[src/rtl/bus_arbiter_if.sv]
// Shared-bus arbitration handshake: requests/ack in, grants and status out.
interface bus_arbiter_if;
  logic [3:0] BR;
  logic       ACK;
  logic [3:0] BG;
  logic       BUS_BUSY;
  logic [1:0] OWNER;
  logic       TIMEOUT_ERR;

  // Arbiter side
  modport master (
    input  BR, ACK,
    output BG, BUS_BUSY, OWNER, TIMEOUT_ERR
  );

  // Requester / observer side
  modport slave (
    output BR, ACK,
    input  BG, BUS_BUSY, OWNER, TIMEOUT_ERR
  );
endinterface

[src/rtl/bus_arbiter.sv]
// Round-robin arbiter for four bus controllers with a dead turnaround
// cycle between owners and a watchdog that revokes unacknowledged grants.
module bus_arbiter #(
  parameter int unsigned TIMEOUT = 15
) (
  input  logic          BUS_CLK,
  input  logic          RST,
  bus_arbiter_if.master bus
);

  localparam logic [3:0] S_IDLE  = 4'b0001;
  localparam logic [3:0] S_GRANT = 4'b0010;
  localparam logic [3:0] S_HOLD  = 4'b0100;
  localparam logic [3:0] S_TURN  = 4'b1000;

  logic [3:0] state_q, state_d;
  logic [3:0] bg_q, bg_d;
  logic       busy_q, busy_d;
  logic [1:0] owner_q, owner_d;
  logic       terr_q, terr_d;
  logic [7:0] cnt_q, cnt_d;
  logic [1:0] ptr_q, ptr_d;

  logic       win_vld;
  logic [1:0] win_idx;
  logic [1:0] cand;
  logic       owner_req;

  assign owner_req = bus.BR[owner_q];

  // Winner search: first set request after the last winner, wrapping mod 4
  always_comb begin
    win_vld = 1'b0;
    win_idx = ptr_q;
    cand    = '0;
    for (int unsigned i = 1; i <= 4; i++) begin
      cand = ptr_q + 2'(i);
      if (!win_vld && bus.BR[cand]) begin
        win_vld = 1'b1;
        win_idx = cand;
      end
    end
  end

  // Next-state and registered-output computation
  always_comb begin
    state_d = state_q;
    bg_d    = bg_q;
    busy_d  = busy_q;
    owner_d = owner_q;
    terr_d  = 1'b0;
    cnt_d   = cnt_q;
    ptr_d   = ptr_q;
    case (state_q)
      // IDLE and TURN arbitrate identically; TURN only exists to force BG low
      S_IDLE, S_TURN: begin
        state_d = S_IDLE;
        bg_d    = '0;
        busy_d  = 1'b0;
        if (win_vld) begin
          state_d = S_GRANT;
          bg_d    = 4'b0001 << win_idx;
          busy_d  = 1'b1;
          owner_d = win_idx;
          ptr_d   = win_idx;
          cnt_d   = '0;
        end
      end
      S_GRANT: begin
        if (!owner_req) begin
          state_d = S_TURN;
          bg_d    = '0;
          busy_d  = 1'b0;
        end else if (bus.ACK) begin
          state_d = S_HOLD;
        end else if (cnt_q == 8'(TIMEOUT - 1)) begin
          state_d = S_TURN;
          bg_d    = '0;
          busy_d  = 1'b0;
          terr_d  = 1'b1;
        end else begin
          cnt_d = cnt_q + 8'd1;
        end
      end
      S_HOLD: begin
        if (!owner_req) begin
          state_d = S_TURN;
          bg_d    = '0;
          busy_d  = 1'b0;
        end
      end
      default: begin
        state_d = S_IDLE;
        bg_d    = '0;
        busy_d  = 1'b0;
      end
    endcase
  end

  // State and output flops; reset drops the grant without a clock edge
  always_ff @(posedge BUS_CLK or negedge RST) begin
    if (!RST) begin
      state_q <= S_IDLE;
      bg_q    <= '0;
      busy_q  <= 1'b0;
      owner_q <= '0;
      terr_q  <= 1'b0;
      cnt_q   <= '0;
      ptr_q   <= 2'd3;
    end else begin
      state_q <= state_d;
      bg_q    <= bg_d;
      busy_q  <= busy_d;
      owner_q <= owner_d;
      terr_q  <= terr_d;
      cnt_q   <= cnt_d;
      ptr_q   <= ptr_d;
    end
  end

  assign bus.BG          = bg_q;
  assign bus.BUS_BUSY    = busy_q;
  assign bus.OWNER       = owner_q;
  assign bus.TIMEOUT_ERR = terr_q;

endmodule

[src/flat_wrapper.sv]
// flat-port wrapper written by rule: the top's interface ports become plain ports
module bus_arbiter_flat 
#(
  parameter int unsigned TIMEOUT = 15
)
  (BUS_CLK, RST, bus_BR, bus_ACK, bus_BG, bus_BUS_BUSY, bus_OWNER, bus_TIMEOUT_ERR);
  bus_arbiter_if bus_i ();
  input  logic BUS_CLK;
  input  logic RST;
  input wire logic [$bits(bus_i.BR)-1:0] bus_BR;
  input wire logic [$bits(bus_i.ACK)-1:0] bus_ACK;
  output wire logic [$bits(bus_i.BG)-1:0] bus_BG;
  output wire logic [$bits(bus_i.BUS_BUSY)-1:0] bus_BUS_BUSY;
  output wire logic [$bits(bus_i.OWNER)-1:0] bus_OWNER;
  output wire logic [$bits(bus_i.TIMEOUT_ERR)-1:0] bus_TIMEOUT_ERR;
  assign bus_i.BR = bus_BR;
  assign bus_i.ACK = bus_ACK;
  assign bus_BG = bus_i.BG;
  assign bus_BUS_BUSY = bus_i.BUS_BUSY;
  assign bus_OWNER = bus_i.OWNER;
  assign bus_TIMEOUT_ERR = bus_i.TIMEOUT_ERR;
  bus_arbiter #(.TIMEOUT(TIMEOUT)) u_core (.BUS_CLK(BUS_CLK), .RST(RST), .bus(bus_i));
endmodule
[config.mk]
export PLATFORM = asap7
export DESIGN_NAME = bus_arbiter_flat
export DESIGN_NICKNAME = d
export VERILOG_FILES = /design/src/rtl/bus_arbiter_if.sv /design/src/rtl/bus_arbiter.sv /design/src/flat_wrapper.sv
export SDC_FILE = /design/constraint.sdc
export NUM_CORES = 1
export LEC_CHECK = 0
export BUFFER_PORTS_ARGS = -buffer_cell BUFx4_ASAP7_75t_R
export CAP_MARGIN = 25
export CORE_MARGIN = 3
export CORE_UTILIZATION = 53
export CORNER = WC
export CTS_CLUSTER_SIZE = 20
export DETAILED_ROUTE_END_ITERATION = 12
export PLACE_DENSITY_LB_ADDON = 0.15
export SKIP_LAST_GASP = 1
export SLEW_MARGIN = 20
export SYNTH_ARGS = -nofsm -noshare
export SYNTH_HDL_FRONTEND = slang
export SYNTH_SLANG_ARGS = --single-unit
[constraint.sdc]
# times in ps, capacitances in fF
create_clock -name BUS_CLK -period 410 [get_ports BUS_CLK]
set_clock_uncertainty 5 [all_clocks]
set_input_delay 61.5 -clock BUS_CLK [delete_from_list [all_inputs] [get_ports BUS_CLK]]
set_output_delay 61.5 -clock BUS_CLK [all_outputs]
set_load 5 [all_outputs]
# --- After elaboration in Yosys (flattened, before gate mapping) ---
# Index checks and enable logic that the tools add are counted.
totals:
  out_inout_bits: 8
  elab_cells: 87
  ff_bits: 22
  in_bits: 7
op_classes:
  n_shift: 1
  n_eq_ne: 13
  n_lt_le_gt_ge: 5
  reduce_logical: 12
  n_mux: 45
  addsub: 4
op_table:
  columns: ["operator", "n"]
  rows:
  - ["$mux 4", 9]
  - ["$mux 8", 4]
  - ["$pmux 4 s3", 2]
  - ["$mux 1", 18]
  - ["$pmux 8 s2", 1]
  - ["$lt 2x3->1 const B", 5]
  - ["$bmux 1 s2", 5]
  - ["$mux 2", 5]
  - ["$add 8x1->8 const B", 1]
  - ["$eq 8x4->1 const B", 1]
  - ["$ne 2x2->1 const B", 3]
  - ["$ne 3x3->1 const B", 2]
  - ["$reduce_and 5->1", 1]
  - ["$add 2x2->2 const B", 2]
  - ["$eq 4x1->1 const B", 1]
  - ["$eq 4x2->1 const B", 1]
  - ["$eq 4x3->1 const B", 1]
  - ["$eq 4x4->1 const B", 1]
  - ["$ne 2x1->1 const B", 2]
  - ["$ne 4x4->1 const B", 1]
  - ["$reduce_and 2->1", 2]
  - ["$shl 1x2->4 const A", 1]
  - ["$logic_and 1x1->1", 3]
  - ["$logic_not 1->1", 3]
  - ["5 further kinds", 5]

# --- Depth between registers and ports, before layout ---
logic_depth:
  depth_word: 16
  depth_mapped: 6
  ltp_nobuf: 5

# --- Least setup slack after synthesis ---
# Ideal clock, no wire load.
synth_path:
  path_kind: "register to register"
  startpoint: "register u_core.cnt_q[0]"
  endpoint: "register u_core.cnt_q[7]"
  path_stages_with_launch: 6
  period_less_slack_ps: 411.2
  required_ps: 365.9
  path_buffers: 0
  setup_slack_ps: -1.2
  setup_time_ps: 39.1
  t_arrival_ps: 367.1
  path_cell_list: "DFFASRHQNx1 -> OR4x2 -> OR3x1 -> OR2x2 -> OR4x1 -> OAI21x1"
synth_via:
  elab_chain_len: 5
  elab_cells_between_ends: 8
  cone_classes: "1 x add/sub; 2 x eq/ne; 4 x mux; 1 x reduce/logical"
synth_rtl:
  columns: ["element", "line_no", "source"]
  rows:
  - ["from (decl)", "bus_arbiter.sv:21", "logic [7:0] cnt_q, cnt_d;"]
  - ["from (signal assigned)", "bus_arbiter.sv:116", "cnt_q <= cnt_d;"]
  - ["$add 8x1->8", "bus_arbiter.sv:82", "cnt_d = cnt_q + 8'd1;"]
  - ["$mux 8", "bus_arbiter.sv:76", "end else if (cnt_q == 8'(TIMEOUT - 1)) begin"]
  - ["$mux 8", "bus_arbiter.sv:74", "end else if (bus.ACK) begin"]
  - ["$mux 8", "bus_arbiter.sv:70", "if (!owner_req) begin"]
  - ["$pmux 8 s2", "bus_arbiter.sv:54", "case (state_q)"]
# Parallel ways exist; a longest one is shown, timed or not. The select of a mux whose other input is x is not followed.
# A chain may end at the register's enable or synchronous reset.

# --- Worst setup path after layout ---
layout_path:
  startpoint: "register u_core.cnt_q[2]"
  endpoint: "register u_core.cnt_q[7]"
# The elaborated chain is that of the path after synthesis.

==> key figures <==
Power
  • Clock power share: 10.0%
  • Internal power: about 150 uW
  • Switch Pwr: between 100 and 150 uW
  • Pleak: around 250 nW
  • Pwr Density: 10700 nW/um^2
  • Combinational power share: 62.0%
  • Sequential share of power: 28.1%
  • Sw Ratio: roughly 43%
  • VDD IR max: 2.77 mV

Critical path
  • CP Launch Type: register
  • Worst Path Max Fanout: 3
  • Critical Path AT: 438 ps
  • Max stage delay on crit path: 115 ps
  • Crit Path Category: register to register
  • Count of buffer and inverter cells on the critical path: 0
  • Crit-path leading delay family: simple AND/OR/NAND/NOR gates
  • Crit. End Element: register
  • WP data required: 445 ps
  • CP max stage cell: DFFASRHQNx1
  • Critical-path cell list: OR4x2 -> OR3x1 -> OR2x2 -> OR4x1 -> OAI21x1

Timing
  • Relative slew margins: between 70 and 80%
  • Slew Viols, Final: 0
  • Hold Slack: around 9 ps
  • Min Clock Period, post-route: 404 ps
  • Final worst path period share: 98.4%
  • Fin. Hold Viols: 0
  • Setup tns final: 0 ps
  • Slew @ Worst Pin: about 85 ps
  • Fmax: 2480 MHz
  • Endpoints failing setup: 0

Yosys
  • Average cell area after synthesis: 0.144 sq um
  • Yosys reg bits: 22
  • Mapped Area: 19.5 sq um
  • Sequential cell area fraction in the yosys report: 42.8%
  • Compound-Gate Fraction of Synth Area: between 20% and 30%
  • Async SR Flop Fraction: 100%
  • XOR/XNOR Fraction of Synth Area: 0.824%
  • Syn. warnings: 1
  • Cells after synthesis: 135
  • Top cells by area, synth: DFFASRHQNx1, INVx1, OA21x2, NAND2x1, OA31x2
  • Post-synthesis simple-gate area fraction: 19.0%
  • Post-synthesis cell type count: 33
  • Adder-cell share of the synthesized area: 0%
  • Post-synth top area share: 42.8%
  • Dominant synthesized flop cell: DFFASRHQNx1
  • Largest family of logic cells by synthesized area: compound AO/OA/AOI/OAI gates
  • Leading area contributor after synthesis: DFFASRHQNx1

Run
  • Maxcap violations: 0

GRT
  • Tot GR Track Use: 3.07%
  • First-pass GRT wire length: about 600 um
  • Vias in the first global route: 1336
  • GRT Residual Overflow: 0
  • Largest net degree at the start of global routing: 23

Clock tree
  • Clk Latency, worst-skew pair: between 70 and 80 ps
  • Clock root buffer master: BUFx2
  • Buffer depth of the longest clock path: 2
  • Clock slew at reported path FFs: 55 ps
  • Clock Sinks: 22
  • TritonCTS buffer count: 3
  • H-tree depth: 1
  • CTS tree: built

Layout
  • Synthesis-to-layout area growth: 29.3%
  • Nets@finish: 203
  • Antenna cells: 0
  • Fin util: between 70% and 80%
  • Layout cell share with drive strength beyond 1: 40.0%
  • Final instance area: 25.2 sq um

Placed design
  • Placer Congestion: between 0.5 and 0.6
  • Port bufs: 14
  • Area after DPL: 24.0 sq um
  • Post-DP HPWL: 305 um

Min path
  • Hold WC Path Type: input port to asynchronous set/reset pin

Status
  • Outcome: complete, no violations

Detailed routing
  • Starting DRT DRC Count: 29
  • DRT Pass-1 Iters: 3
  • Final ANT Viol Nets: 0
  • Vias: 1435
  • DR DRC count: 0
  • Final wirelength: 383 um
  • Routed WL per cell: 1.62 um
  • Vias per Instance: between 6 and 7

Floorplanning
  • Ports: 15
  • Die Height: 12.1 um
  • Die W: about 12 um
  • Initial core utilization: between 50% and 60%
  • Cell row count: 21
  • Die Area: ~150 sq um
  • Placeable Area: between 30 and 40 sq um
==> synth_stat cells (all sizes together) (4+ instances only) <==
cell type / instances
INV: 26
DFFASRHQN: 22
NAND2: 10
OA21: 10
AO21: 9
AND4: 5
OAI22: 5
OR3: 5
OA211: 4
OA31: 4
OR2: 4
==> flip-flops by register name, summed over array words and instances, names as in the netlist <==
name,cells
u_core.bus.OWNER,2
u_core.bus.BG,4
u_core.bus.TIMEOUT_ERR,1
u_core.ptr_q,2
u_core.bus.BUS_BUSY,1
u_core.cnt_q,8
u_core.state_q,4
==> layer usage <==
metal | GRT usage (%) | vias up | part of all wire, % | wire, um
M6 | 0 | 0 | 0 | 0
M7 | 0 | - | 0 | 0
M4 | 0.890 | 12 | 9.1 | 35
M1 | - | 571 | - | -
M2 | 6.90 | 765 | 39 | 148
M3 | 5.91 | 87 | 48 | 182
M5 | 1.21 | 0 | 4.2 | 16
==> metrics by stage <==
step,std cells,power [mW],setup WS (ps)
after floorplan,156,0.196,1.28
after detailed placement,227,0.235,-14.3
after CTS,233,0.263,-3.52
after global routing,237,0.279,-0.297
after global placement,227,0.232,-8.93
final,237,0.269,6.50
==> kinds of logic after synthesis <==
| family | Yosys count |
|---|---|
| AO/OA/AOI/OAI | 45 |
| buffers and inverters | 29 |
| AND/OR/NAND/NOR | 37 |
| XOR/XNOR | 1 |
| flip-flops | 22 |
| other | 1 |
==> worst paths after layout <==
| check | from | endpoint | slack (ps) | depth (start not counted) |
|---|---|---|---|---|
| worst min-delay path | RST | u_core.bus.BG[0] | 9 | 2 |
| worst min register to register | u_core.bus.BUS_BUSY | u_core.bus.BUS_BUSY | 76 | 1 |
| worst max-delay path | u_core.cnt_q[2] | u_core.cnt_q[7] | 6 | 5 |
| max in group asynchronous | RST | u_core.state_q[0] | 334 | 2 |
| min in group BUS_CLK | bus_ACK | u_core.state_q[2] | 37 | 3 |
| worst max register to register | u_core.cnt_q[2] | u_core.cnt_q[7] | 6 | 5 |
==> power groups by stage <==
stage	Sequential (mW)	Combinational, mW	Clock (mW)
2_1_floorplan	0.0763	0.119	0
3_3_place_gp	0.0764	0.156	0
3_5_place_dp	0.0768	0.158	0
4_1_cts	0.0755	0.160	0.0272
5_1_grt	0.0767	0.174	0.0287
6_report	0.0755	0.167	0.0268
==> final cells by class <==
class,instances,area [sq um]
multi-input combinational,84,9.87
fill,176,8.82
sequential,22,8.34
timing repair buffer,37,3.22
tap,42,1.22
inverter,26,1.15
tie,22,0.962
clock buffer,4,0.394
==> placed cells by master (no fill, tap or decap), drive strengths merged, types with 4 or more instances in the layout <==
| cell type | synthesis | final |
|---|---|---|
| OA31 | 4 | 4 |
| OA21 | 10 | 11 |
| AO21 | 9 | 9 |
| OR3 | 5 | 5 |
| BUF | 3 | 41 |
| OR2 | 4 | 4 |
| AND4 | 5 | 5 |
| NAND2 | 10 | 10 |
| OAI22 | 5 | 5 |
| TIEHI | 1 | 22 |
| OA211 | 4 | 4 |
| INV | 26 | 26 |
| DFFASRHQN | 22 | 22 |
==> timing repair <==
action | CTS | global route
resized for setup | 3 | 5
pin swaps | 1 | 3
hold buffers | 1 | 0
setup endpoints to repair | 4 | 7
endpoints found under the hold margin | 22 | 0
gates cloned | 0 | 1
setup buffers | 1 | 3
Power figures use the tool's default switching activity.
